File: src/rtl/cpu_types_pkg.sv
// cpu_types_pkg: shared dcache coherence types (MSI state, address split, snoop FSM states).
package cpu_types_pkg;
    localparam int DC_IDX_W = 3;
    localparam int DC_TAG_W = 26;

    typedef enum logic [1:0] {
        I = 2'b00,
        S = 2'b01,
        M = 2'b10
    } msi_t;

    typedef struct packed {
        logic [DC_TAG_W-1:0] tag;
        logic [DC_IDX_W-1:0] idx;
        logic                off;
        logic [1:0]          bsel;
    } dcache_addr_t;

    typedef enum logic [2:0] {
        IDLE,
        SUPPLY0,
        SUPPLY1,
        RELEASE,
        UPDATE
    } snoop_state_t;
endpackage

File: src/rtl/snoop_hit_detect.sv
// snoop_hit_detect: two-way tag match of a snooped tag against one dcache set.
module snoop_hit_detect
    import cpu_types_pkg::*;
#(
    parameter int TAG_W = 26
) (
    input  logic [TAG_W-1:0] tag_i,
    input  logic [TAG_W-1:0] tag0_i,
    input  logic [TAG_W-1:0] tag1_i,
    input  logic [1:0]       st0_i,
    input  logic [1:0]       st1_i,
    output logic             hit_o,
    output logic             way_o,
    output logic             mod_o,
    output logic             dual_o
);
    logic hit0, hit1;

    assign hit0   = tag0_i == tag_i && msi_t'(st0_i) != I;
    assign hit1   = tag1_i == tag_i && msi_t'(st1_i) != I;
    assign hit_o  = hit0 || hit1;
    // Way 0 wins a double hit; that case is an illegal cache state.
    assign way_o  = !hit0 && hit1;
    assign mod_o  = hit0 ? msi_t'(st0_i) == M : hit1 && msi_t'(st1_i) == M;
    assign dual_o = hit0 && hit1;
endmodule

File: src/rtl/dcache_snoop_responder.sv
// dcache_snoop_responder: answers controller snoops for one L1 dcache, supplies
// Modified blocks word by word and applies the resulting MSI downgrade/invalidate.
module dcache_snoop_responder
    import cpu_types_pkg::*;
#(
    parameter int IDX_W = 3,
    parameter int TAG_W = 26
) (
    input  logic             CLK,
    input  logic             nRST,
    input  logic             ccwait,
    input  logic [31:0]      ccsnoopaddr,
    input  logic             ccinv,
    input  logic             xfer_ack,
    output logic             cctrans,
    output logic             ccwrite,
    output logic [31:0]      snoop_dstore,
    output logic             snoop_stall,
    output logic [IDX_W-1:0] lk_idx,
    output logic             lk_way,
    output logic             lk_off,
    input  logic [TAG_W-1:0] lk_tag0,
    input  logic [TAG_W-1:0] lk_tag1,
    input  logic [1:0]       lk_st0,
    input  logic [1:0]       lk_st1,
    input  logic [31:0]      lk_data,
    output logic             upd_en,
    output logic [IDX_W-1:0] upd_idx,
    output logic             upd_way,
    output logic [1:0]       upd_st
);
    snoop_state_t     state_q, state_d;
    logic [TAG_W-1:0] tag_q, tag_d;
    logic [IDX_W-1:0] idx_q, idx_d;
    logic             way_q, way_d, hit_q, hit_d, mod_q, mod_d, inv_q, inv_d, done_q, done_d;
    logic             idle, supply, hit, way, modd, dual;
    logic [TAG_W-1:0] snoop_tag;

    assign idle      = state_q == IDLE;
    assign supply    = state_q == SUPPLY0 || state_q == SUPPLY1;
    assign snoop_tag = idle ? ccsnoopaddr[31:32-TAG_W] : tag_q;
    assign lk_idx    = idle ? ccsnoopaddr[IDX_W+2:3] : idx_q;

    snoop_hit_detect #(.TAG_W(TAG_W)) u_hit (
        .tag_i  (snoop_tag),
        .tag0_i (lk_tag0),
        .tag1_i (lk_tag1),
        .st0_i  (lk_st0),
        .st1_i  (lk_st1),
        .hit_o  (hit),
        .way_o  (way),
        .mod_o  (modd),
        .dual_o (dual)
    );

    // Snoop answer is zero-latency in IDLE, then held from the latched lookup.
    assign cctrans      = nRST && ccwait && (idle ? hit : hit_q);
    assign ccwrite      = nRST && ccwait && (idle ? modd : mod_q);
    assign snoop_stall  = nRST && (!idle || ccwait);
    assign lk_way       = way_q;
    assign lk_off       = state_q == SUPPLY1;
    assign snoop_dstore = supply ? lk_data : '0;
    assign upd_en       = state_q == UPDATE;
    assign upd_idx      = upd_en ? idx_q : '0;
    assign upd_way      = upd_en && way_q;
    assign upd_st       = upd_en ? (inv_q ? I : S) : I;

    always_comb begin
        state_d = state_q;
        tag_d   = tag_q;
        idx_d   = idx_q;
        way_d   = way_q;
        hit_d   = hit_q;
        mod_d   = mod_q;
        inv_d   = inv_q | (!idle && ccwait && ccinv);
        done_d  = done_q;
        case (state_q)
            IDLE: if (ccwait) begin
                tag_d   = snoop_tag;
                idx_d   = lk_idx;
                way_d   = way;
                hit_d   = hit;
                mod_d   = modd;
                inv_d   = ccinv;
                done_d  = 1'b0;
                state_d = modd ? SUPPLY0 : RELEASE;
            end
            SUPPLY0: state_d = !ccwait ? IDLE : xfer_ack ? SUPPLY1 : SUPPLY0;
            SUPPLY1: if (!ccwait) begin
                state_d = IDLE;
            end else if (xfer_ack) begin
                state_d = RELEASE;
                done_d  = 1'b1;
            end
            RELEASE: if (!ccwait) state_d = hit_q ? UPDATE : IDLE;
            default: state_d = IDLE;
        endcase
    end

    always_ff @(posedge CLK or negedge nRST) begin
        if (!nRST) begin
            state_q <= IDLE;
            tag_q   <= '0;
            idx_q   <= '0;
            way_q   <= 1'b0;
            hit_q   <= 1'b0;
            mod_q   <= 1'b0;
            inv_q   <= 1'b0;
            done_q  <= 1'b0;
        end else begin
            state_q <= state_d;
            tag_q   <= tag_d;
            idx_q   <= idx_d;
            way_q   <= way_d;
            hit_q   <= hit_d;
            mod_q   <= mod_d;
            inv_q   <= inv_d;
            done_q  <= done_d;
        end
    end

    a_no_dual_hit: assert property (@(posedge CLK) disable iff (!nRST) idle && ccwait |-> !dual)
        else $error("snooped block valid in both ways");
    a_supplied_before_release: assert property (@(posedge CLK) disable iff (!nRST)
        state_q == RELEASE && mod_q |-> done_q)
        else $error("Modified block released without full supply");
endmodule

File: config.mk
export PLATFORM = asap7
export DESIGN_NAME = dcache_snoop_responder
export DESIGN_NICKNAME = d
export VERILOG_FILES = /design/src/rtl/cpu_types_pkg.sv /design/src/rtl/snoop_hit_detect.sv /design/src/rtl/dcache_snoop_responder.sv
export SDC_FILE = /design/constraint.sdc
export NUM_CORES = 1
export LEC_CHECK = 0
export BUFFER_PORTS_ARGS = -buffer_cell BUFx3_ASAP7_75t_R
export CORE_MARGIN = 1
export CORE_UTILIZATION = 30
export CORNER = BC
export DETAILED_ROUTE_END_ITERATION = 10
export GPL_ROUTABILITY_DRIVEN = 0
export PLACE_DENSITY_LB_ADDON = 0.2
export SLEW_MARGIN = 25
export SYNTH_ARGS = -nofsm -noshare
export SYNTH_HDL_FRONTEND = slang
export SYNTH_SLANG_ARGS = --single-unit
File: constraint.sdc
# times in ps, capacitances in fF
create_clock -name CLK -period 870 [get_ports CLK]
set_clock_uncertainty 15 [all_clocks]
set_input_delay 174 -clock CLK [delete_from_list [all_inputs] [get_ports CLK]]
set_output_delay 174 -clock CLK [all_outputs]
set_load 2 [all_outputs]
==> results by group, run 1 <==
Clock tree
  – Postcts setup bufs: 0
  – CTS tree: built
  – Skew-Pair Late Insertion Delay: 44 ps
  – CTS Buf Count: 5
  – Root Buffer: BUFx4
  – # resized after CTS: 0
  – Htree depth: 2
  – Clock Tree Buf Depth: 2
  – Post-cts hold buffer count: 0
  – Clk slew on worst S/H paths: 20 ps
  – Clock sinks: 36

STA
  – Final Slew Violations: 0
  – Setup-failing EPs final: 0
  – Slew headroom: 0.338
  – RSZ-0062 raised after global routing: no
  – Final hold vios: 0
  – Highest clock rate: 1.48 GHz
  – Final Cycle Share: 0.774
  – Worst-Margin Slew: 212 ps
  – Crit path time final: 674 ps
  – Post-route setup TNS: 0 ps

Floorplanning
  – Die area: 227 µm²
  – Cell Rows: 48
  – IO Pins: 172
  – Chip Width: 15.1 µm
  – Core Box Area: 169 µm²
  – Starting Density: 0.304
  – Chip Height: 15.1 µm

Routing
  – DRC Markers: 0
  – M2 wire length: 662 µm
  – Routed Antenna Nets: 0
  – Via density: 6.90
  – Drt total wl: 1.68 mm
  – DRT iter0 DRCs: 131
  – Routed length per placed instance: 2.40 µm
  – M4 WL: 199 µm
  – Via Count: 4,835
  – Drt first pass iters: 4
  – M3 WL: 717 µm

Worst setup path
  – Worst path cell trace: NAND3x2 > AOI21x1 > XOR2x2 > AND4x1 > AND5x1 > AND4x1 > AO21x1 > OA211x2 > BUFx3
  – Crit-path most repeated cell: AND4x1
  – Crit Path Category: flip-flop to primary output
  – Largest stage delay, worst path: 119 ps
  – WP data arrival: 485 ps
  – Worst path slowest cell: DFFASRHQNx1
  – Crit Path Max Fanout: 36
  – Flop-to-flop setup slack: 409 ps
  – Startpoint Class: flip-flop
  – CP Capture Type: primary output
  – Critical Path RT: 681 ps

Final layout
  – Ratio of cells with drive above 1 in the final layout: 0.407
  – Final net count: 729
  – Area Overhead vs Synth: 34.5%
  – Fin util: 0.409
  – Antenna cells: 0

GRT
  – Largest net degree at the start of global routing: 39
  – First-pass GRT wire length: 2.47 mm
  – Vias in the first global route: 4,623
  – Total global routing overflow: 0
  – Overall Global Routing Usage: 0.0872

Synth
  – Syn. warnings: 1
  – Register area share after synthesis: 0.266
  – Synthesis-stage register bit count: 36
  – Mapped Area: 51.4 µm²
  – Synthesized instance count: 425
  – Count of cell types in the netlist: 35
  – Synth Flop Type: DFFASRHQNx1
  – Post-synth ARST share: 1.00
  – Mean Syn Cell Area: 0.121 µm²

Placement
  – Dpl hpwl: 1.29 mm
  – IO Port Bufs: 167

Power
  – Pwr dens: 6880 nW/µm²
  – Peak supply drop: 1570 µV
  – Pleak: 41.8 nW

Run
  – Max-Cap Viols: 0

Run status
  – Run status: finished, final reports clean

Worst hold path
  – Hold WC Path Type: flip-flop to flip-flop
==> metrics by stage <==
step,cells,area [µm²],worst slack (ps),hold WS [ps],total power (W)
CTS,701,69.1,207,24.9,0.000475
finish,701,69.1,196,24.4,0.000475
floorplan,460,52.9,327,22.5,0.000352
detailed placement,693,68.0,257,24.8,0.000419
global route,701,69.1,185,25.4,0.000489
global placement,693,68.0,254,24.0,0.000417
==> cell usage in the layout (no fill, tap or decap), drive strengths merged, types with 8 or more instances in the layout <==
cell / count
AO21: 58
AND2: 8
DFFASRHQN: 36
AND4: 43
BUF: 176
INV: 42
AND3: 67
XNOR2: 40
NOR2: 19
TIEHI: 36
NAND2: 19
==> where the power goes <==
group	internal [W]	total, W	switching (W)
Sequential	0.0000936	0.000115	0.0000217
Clock	0.0000302	0.0000560	0.0000258
Combinational	0.000164	0.000304	0.000140
Total	0.000288	0.000475	0.000187
==> layer usage <==
layer / vias to the layer above / global-route usage / share of wire
M1: 1825 / - / -
M2: 2541 / 0.202 / 0.39
M3: 386 / 0.157 / 0.43
M4: 83 / 0.0365 / 0.12
M5: 0 / 0.0326 / 0.060
M6: 0 / 0 / 0
M7: - / 0 / 0
==> flip-flops by register name, indices dropped and copies added (netlist names) <==
name     count
hit_q        1
lk_way       1
inv_q        1
state_q      3
mod_q        1
idx_q        3
tag_q       26
==> critical path: cells and delay by family, from the launching register on <==
kind | cells | cell delay, ps
simple gates | 4 | 186
flops | 1 | 119
compound gates | 3 | 66
xor+xnor | 1 | 34
buf+inv | 1 | 15
==> logic make-up (layout without fill, tap and decap cells) <==
| kind of cell | count (synthesis) | after routing | share of synthesized area |
|---|---|---|---|
| other | 2 | 37 | 0.00170 |
| xor gates and xnor gates | 47 | 47 | 0.147 |
| and+or+nand+nor | 182 | 182 | 0.337 |
| buffers and inverters | 73 | 218 | 0.0832 |
| AOI/OAI and AO/OA | 85 | 85 | 0.165 |
| DFF | 36 | 36 | 0.266 |
==> final cells by class <==
type	count	area (µm²)
fillers	906	99.6
multi-input cells	314	33.3
repair buffers	169	14.8
flip-flops and latches	36	13.6
well taps	96	2.80
inverters	41	1.79
tie cells	37	1.62
clock buffers	7	0.977
clock inverters	1	0.102
==> path summary, 6_finish.rpt <==
kind                            start         end  cells past startpoint
setup / recovery           state_q[0]     ccwrite                      9
hold / removal               tag_q[3]    tag_q[3]                      1
setup reg to reg           state_q[0]  state_q[1]                      8
hold reg to reg              tag_q[3]    tag_q[3]                      1
max in group asynchronous        nRST    idx_q[1]                      1
min in group asynchronous        nRST   tag_q[22]                      1
==> synth_stat cells, types with 4 or more instances <==
cell type / instances / area share
NOR2x1: 19 / 0.032
AOI21x1: 6 / 0.014
BUFx2: 28 / 0.040
AND4x1: 42 / 0.083
OA211x2: 6 / 0.014
AO21x1: 58 / 0.099
DFFASRHQNx1: 36 / 0.27
OR3x1: 7 / 0.012
NAND2x1: 19 / 0.032
INVx1: 41 / 0.035
AND2x2: 8 / 0.014
AND3x1: 67 / 0.11
XNOR2x2: 40 / 0.12
XOR2x2: 7 / 0.022
AND5x1: 6 / 0.014
OR5x1: 4 / 0.0091
Note: power is estimated with default switching activity, not from simulation.
==> inputs of run 2 (changes only) <==
==> constraint.sdc (replaced) <==
# times in ps, capacitances in fF
create_clock -name CLK -period 695 [get_ports CLK]
set_clock_uncertainty 15 [all_clocks]
set_input_delay 139 -clock CLK [delete_from_list [all_inputs] [get_ports CLK]]
set_output_delay 139 -clock CLK [all_outputs]
set_load 2 [all_outputs]
==> run 2 against run 1 <==
Against the previous run: hold slack improved by 0.27 ps; wire length fell by 1.7%; core utilization rose by 0.069 points; via count rose by 1.1%; non-clock buffer count rose by 2; combinational power rose by 27%; flip-flop and latch count did not move.
==> results by group, run 2 (synthesis gave the netlist of run 1 again) <==
Final layout
  – Commonest non-fill, non-tap cells in the layout: BUFx3, AND3x1, AO21x1
  – Final net count: 731
  – Ratio of cells with drive above 1 in the final layout: 0.409
  – Max FFs per register: 26
  – Finished Cell Area: 69.2 µm²
  – Fin util: 0.410
  – Register name with the most flops: tag_q
  – Fin cells: 703
  – Commonest non-fill, non-tap cell in the layout: BUFx3
  – Top Registers: tag_q x26, idx_q x3, state_q x3
  – Area Overhead vs Synth: 34.7%
  – Fill count: 905
  – Antenna cells: 0

Floorplanning
  – Cell Rows: 48
  – Die area: 227 µm²
  – Core Box Area: 169 µm²
  – Chip Height: 15.1 µm
  – Chip Width: 15.1 µm
  – Starting Density: 0.304
  – IO Pins: 172

Worst setup path
  – CP Capture Type: primary output
  – Crit Path Max Fanout: 36
  – R2r startpoint: state_q[1]
  – FF-to-FF path depth: 6
  – Critical path origin: state_q[1]
  – Critical Path RT: 541 ps
  – Startpoint Class: flip-flop
  – WP data arrival: 421 ps
  – Crit Path Category: flip-flop to primary output

Clock tree
  – Clock Tree Buf Depth: 2
  – Postcts setup bufs: 0
  – Post-cts hold buffer count: 0
  – Skew-Pair Late Insertion Delay: 43 ps
  – # resized after CTS: 0
  – Clk slew on worst S/H paths: 18 ps
  – Htree depth: 2
  – CTS tree: built
  – Clock sinks: 36
  – Root Buffer: BUFx4
  – CTS Buf Count: 5

GRT
  – Largest net degree at the start of global routing: 54
  – Overall Global Routing Usage: 0.0856
  – First-pass GRT wire length: 2.44 mm
  – Total global routing overflow: 0
  – Vias in the first global route: 4,567

Routing
  – M3 WL: 699 µm
  – Routed length per placed instance: 2.35 µm
  – Via density: 6.95
  – DRC Markers: 0
  – M2 wire length: 640 µm
  – Routed Antenna Nets: 0
  – M4 WL: 202 µm
  – Drt total wl: 1.65 mm
  – Via Count: 4,888
  – DRT iter0 DRCs: 124
  – Drt first pass iters: 4

STA
  – Final Slew Violations: 0
  – Final hold vios: 0
  – RSZ-0062 raised after global routing: no
  – Setup ws final: 120 ps
  – Final Cycle Share: 0.828
  – Slew headroom: 0.351
  – Post-route setup TNS: 0 ps
  – Setup-failing EPs final: 0
  – Highest clock rate: 1.74 GHz
  – Worst-Margin Slew: 208 ps
  – Crit path time final: 575 ps

Worst hold path
  – Hold WC Path Type: flip-flop to flip-flop
  – Hold path depth: 1
  – Hold path start: tag_q[3]

Placement
  – Dpl hpwl: 1.27 mm
  – IO Port Bufs: 167
  – Placed insts: 695
  – Placed cell areas: 68.2 µm²
  – Pre-CTS WS: 171 ps

Power
  – Peak supply drop: 1700 µV
  – Pleak: 41.9 nW
  – Pwr dens: 8510 nW/µm²

Run status
  – Run status: finished, final reports clean

Run
  – Max-Cap Viols: 0
-- run 2: power by group --
part / internal (W) / total, W / switching [W]
Combinational: 0.000205 / 0.000387 / 0.000182
Sequential: 0.000117 / 0.000137 / 0.0000197
Clock: 0.0000345 / 0.0000650 / 0.0000305
Total: 0.000357 / 0.000589 / 0.000232
-- run 2: per-stage QoR --
stage	power (W)	hold WS, ps
6_report	0.000589	24.6
5_1_grt	0.000608	25.7
4_1_cts	0.000589	25.1
3_5_place_dp	0.000523	24.9
3_3_place_gp	0.000522	23.9
2_1_floorplan	0.000441	22.5
-- run 2: per-layer routing --
layer  vias to the layer above  GRT usage  part of all wire
M5                           2     0.0362             0.065
M6                           2          0                 0
M1                        1829          -                 -
M2                        2555      0.196              0.39
M3                         416      0.150              0.42
M4                          84     0.0409              0.12
M7                           -          0                 0
-- run 2: final timing paths --
path	endpoint	slack, ps
max	ccwrite	120
min	tag_q[3]	25
max reg2reg	tag_q[3]	288
min reg2reg	tag_q[3]	25
max in group asynchronous	state_q[1]	549
min in group asynchronous	tag_q[22]	88
-- run 2: cell type report --
cell class	instances	area [µm²]	area share
Timing Repair Buffer	171	15.0	0.216
Tap cell	96	2.80	0.0405
Clock inverter	1	0.102	0.00148
Tie cell	37	1.62	0.0234
Multi-Input combinational cell	314	33.3	0.482
Clock buffer	7	0.919	0.0133
Inverter	41	1.79	0.0259
Sequential cell	36	13.6	0.197
-- run 2: critical path, stage by stage, from the launching register on --
cell and delay [ps]:
DFFASRHQNx1 88, NAND3x2 80, AOI21x1 30, XOR2x2 33, AND4x1 23, AND5x1 38
AND4x1 25, AO21x1 16, OA211x2 22, BUFx3 14
==> inputs of run 3 (changes only) <==
==> constraint.sdc (replaced) <==
# times in ps, capacitances in fF
create_clock -name CLK -period 460 [get_ports CLK]
set_clock_uncertainty 15 [all_clocks]
set_input_delay 92 -clock CLK [delete_from_list [all_inputs] [get_ports CLK]]
set_output_delay 92 -clock CLK [all_outputs]
set_load 2 [all_outputs]
==> run 3 against run 2 <==
Against the previous run: hold slack worse by 0.061 ps; first-iteration DRC count is 0.81% higher; non-clock buffer count is 7 higher; cell count is 1.1% higher; wire length is 3.6% higher; core utilization is 0.75 points higher; clock power is 62% higher; count of clock-buffer cells in the layout stayed put; die area stayed put; cell area is 1.8% higher; sequential power is 48% higher; critical path type unchanged; critical endpoint unchanged; largest cell class unchanged.
==> results by group, run 3 (synthesis gave the netlist of run 1 again) <==
Final layout
  – Antenna cells: 0
  – Commonest non-fill, non-tap cell in the layout: BUFx3
  – Multi-input gate area: 33.6 µm²
  – Max FFs per register: 26
  – Ratio of cells with drive above 1 in the final layout: 0.416
  – Area Overhead vs Synth: 37.2%
  – Fill count: 894
  – Final net count: 739
  – Top Registers: tag_q x26, idx_q x3, state_q x3
  – Sequential Area: 13.6 µm²
  – Finished Cell Area: 70.5 µm²
  – Register name with the most flops: tag_q
  – Commonest non-fill, non-tap cells in the layout: BUFx3, AND3x1, AO21x1
  – Fin util: 0.418

Routing
  – Drt first pass iters: 3
  – Via Count: 4,965
  – DRC Markers: 0
  – Routed Antenna Nets: 0
  – Drt total wl: 1.71 mm
  – Routed length per placed instance: 2.40 µm
  – DRT iter0 DRCs: 125
  – Via density: 6.98

Clock tree
  – Clock Tree Buf Depth: 2
  – CTS tree: built
  – Clk slew on worst S/H paths: 19 ps
  – CTS Buf Count: 5
  – Htree depth: 2
  – Root Buffer: BUFx4
  – Clock sinks: 36
  – Skew-Pair Late Insertion Delay: 43 ps

Worst hold path
  – Hold WC Path Type: flip-flop to flip-flop

STA
  – Setup ws final: 7.85 ps
  – Final Cycle Share: 0.983
  – Crit path time final: 452 ps
  – Final Slew Violations: 0
  – Worst-Margin Slew: 210 ps
  – Final hold vios: 0
  – Slew headroom: 0.342
  – Setup-failing EPs final: 0
  – Post-route setup TNS: 0 ps
  – Highest clock rate: 2.21 GHz
  – Min Hold Slack: 24.6 ps

Floorplanning
  – Starting Density: 0.304
  – Chip Width: 15.1 µm
  – Core Box Area: 169 µm²
  – Cell Rows: 48
  – Die area: 227 µm²
  – IO Pins: 172
  – Chip Height: 15.1 µm

Placement
  – Placed cell areas: 68.3 µm²
  – Dpl hpwl: 1.27 mm
  – IO Port Bufs: 167
  – Pre-CTS WS: 40.8 ps

Worst setup path
  – Critical Path RT: 353 ps
  – Crit Path Max Fanout: 15
  – Startpoint Class: flip-flop
  – CP Capture Type: primary output
  – WP data arrival: 345 ps
  – Crit Path Category: flip-flop to primary output

GRT
  – Largest net degree at the start of global routing: 66
  – First-pass GRT wire length: 2.47 mm
  – Vias in the first global route: 4,606
  – Total global routing overflow: 0
  – Overall Global Routing Usage: 0.0874

Power
  – Pwr dens: 12,900 nW/µm²
  – Peak supply drop: 2410 µV
  – Pleak: 43.4 nW

Run
  – Max-Cap Viols: 0

Run status
  – Run status: finished, final reports clean
[run 3: cell count changes in the layout (fill, tap and decap cells not counted)]
cell     before  now
BUFx10        0    2
BUFx4         5    6
BUFx3       171  174
NAND3x2       1    2
BUFx8         1    0
BUFx12        1    2
BUFx6f        0    1
[run 3: critical path: stages, from the launching register on]
cell and delay [ps]:
DFFASRHQNx1 59, BUFx3 23, NAND3x2 31, AO21x1 26, XNOR2x2 25, AND4x1 20
AND5x1 37, AND4x1 25, AO21x1 16, OA211x2 22, BUFx3 14
[run 3: what timing repair did]
action | CTS | global route
pin swaps | 1 | 0
setup buffers | 3 | 2
endpoints found under the hold margin | 0 | 0
hold buffers | 0 | 0
setup endpoints to repair | 1 | 2
gates resized for setup | 9 | 1
gates cloned | 1 | 1
[run 3: metal layers]
layer / up-vias / GRT usage / routed length [µm]
M3: 410 / 0.154 / 732
M2: 2629 / 0.202 / 671
M1: 1846 / - / -
M7: - / 0 / 0
M5: 0 / 0.0326 / 94
M6: 0 / 0 / 0
M4: 80 / 0.0423 / 211
[run 3: cell type report]
cell class,count,area share
sequential,36,0.194
timing repair buffer,178,0.225
tap,96,0.0397
clock inverter,1,0.00145
inverter,41,0.0255
clock buffer,7,0.0139
tie,37,0.0230
multi-input combinational,315,0.477
[run 3: worst paths after layout]
| check | slack (ps) | to | depth (start not counted) | start |
|---|---|---|---|---|
| max | 8 | ccwrite | 10 | state_q[0] |
| min | 25 | tag_q[3] | 1 | tag_q[3] |
| max reg2reg | 105 | tag_q[3] | 6 | state_q[2] |
| min reg2reg | 25 | tag_q[3] | 1 | tag_q[3] |
| max in group asynchronous | 361 | tag_q[9] | 1 | nRST |
| min in group asynchronous | 37 | tag_q[21] | 1 | nRST |
[run 3: power by group]
part / leakage (nW) / internal, W / switching, W
logic: 38.4 / 0.000317 / 0.000285
registers: 4.11 / 0.000177 / 0.0000259
clock network: 0.919 / 0.0000571 / 0.0000480
total: 43.4 / 0.000551 / 0.000359
[run 3: through the flow]
step / total power [W] / instances
CTS: 0.000905 / 708
finish: 0.000909 / 711
global placement: 0.000790 / 696
global route: 0.000936 / 711
floorplan: 0.000666 / 460
detailed placement: 0.000792 / 696
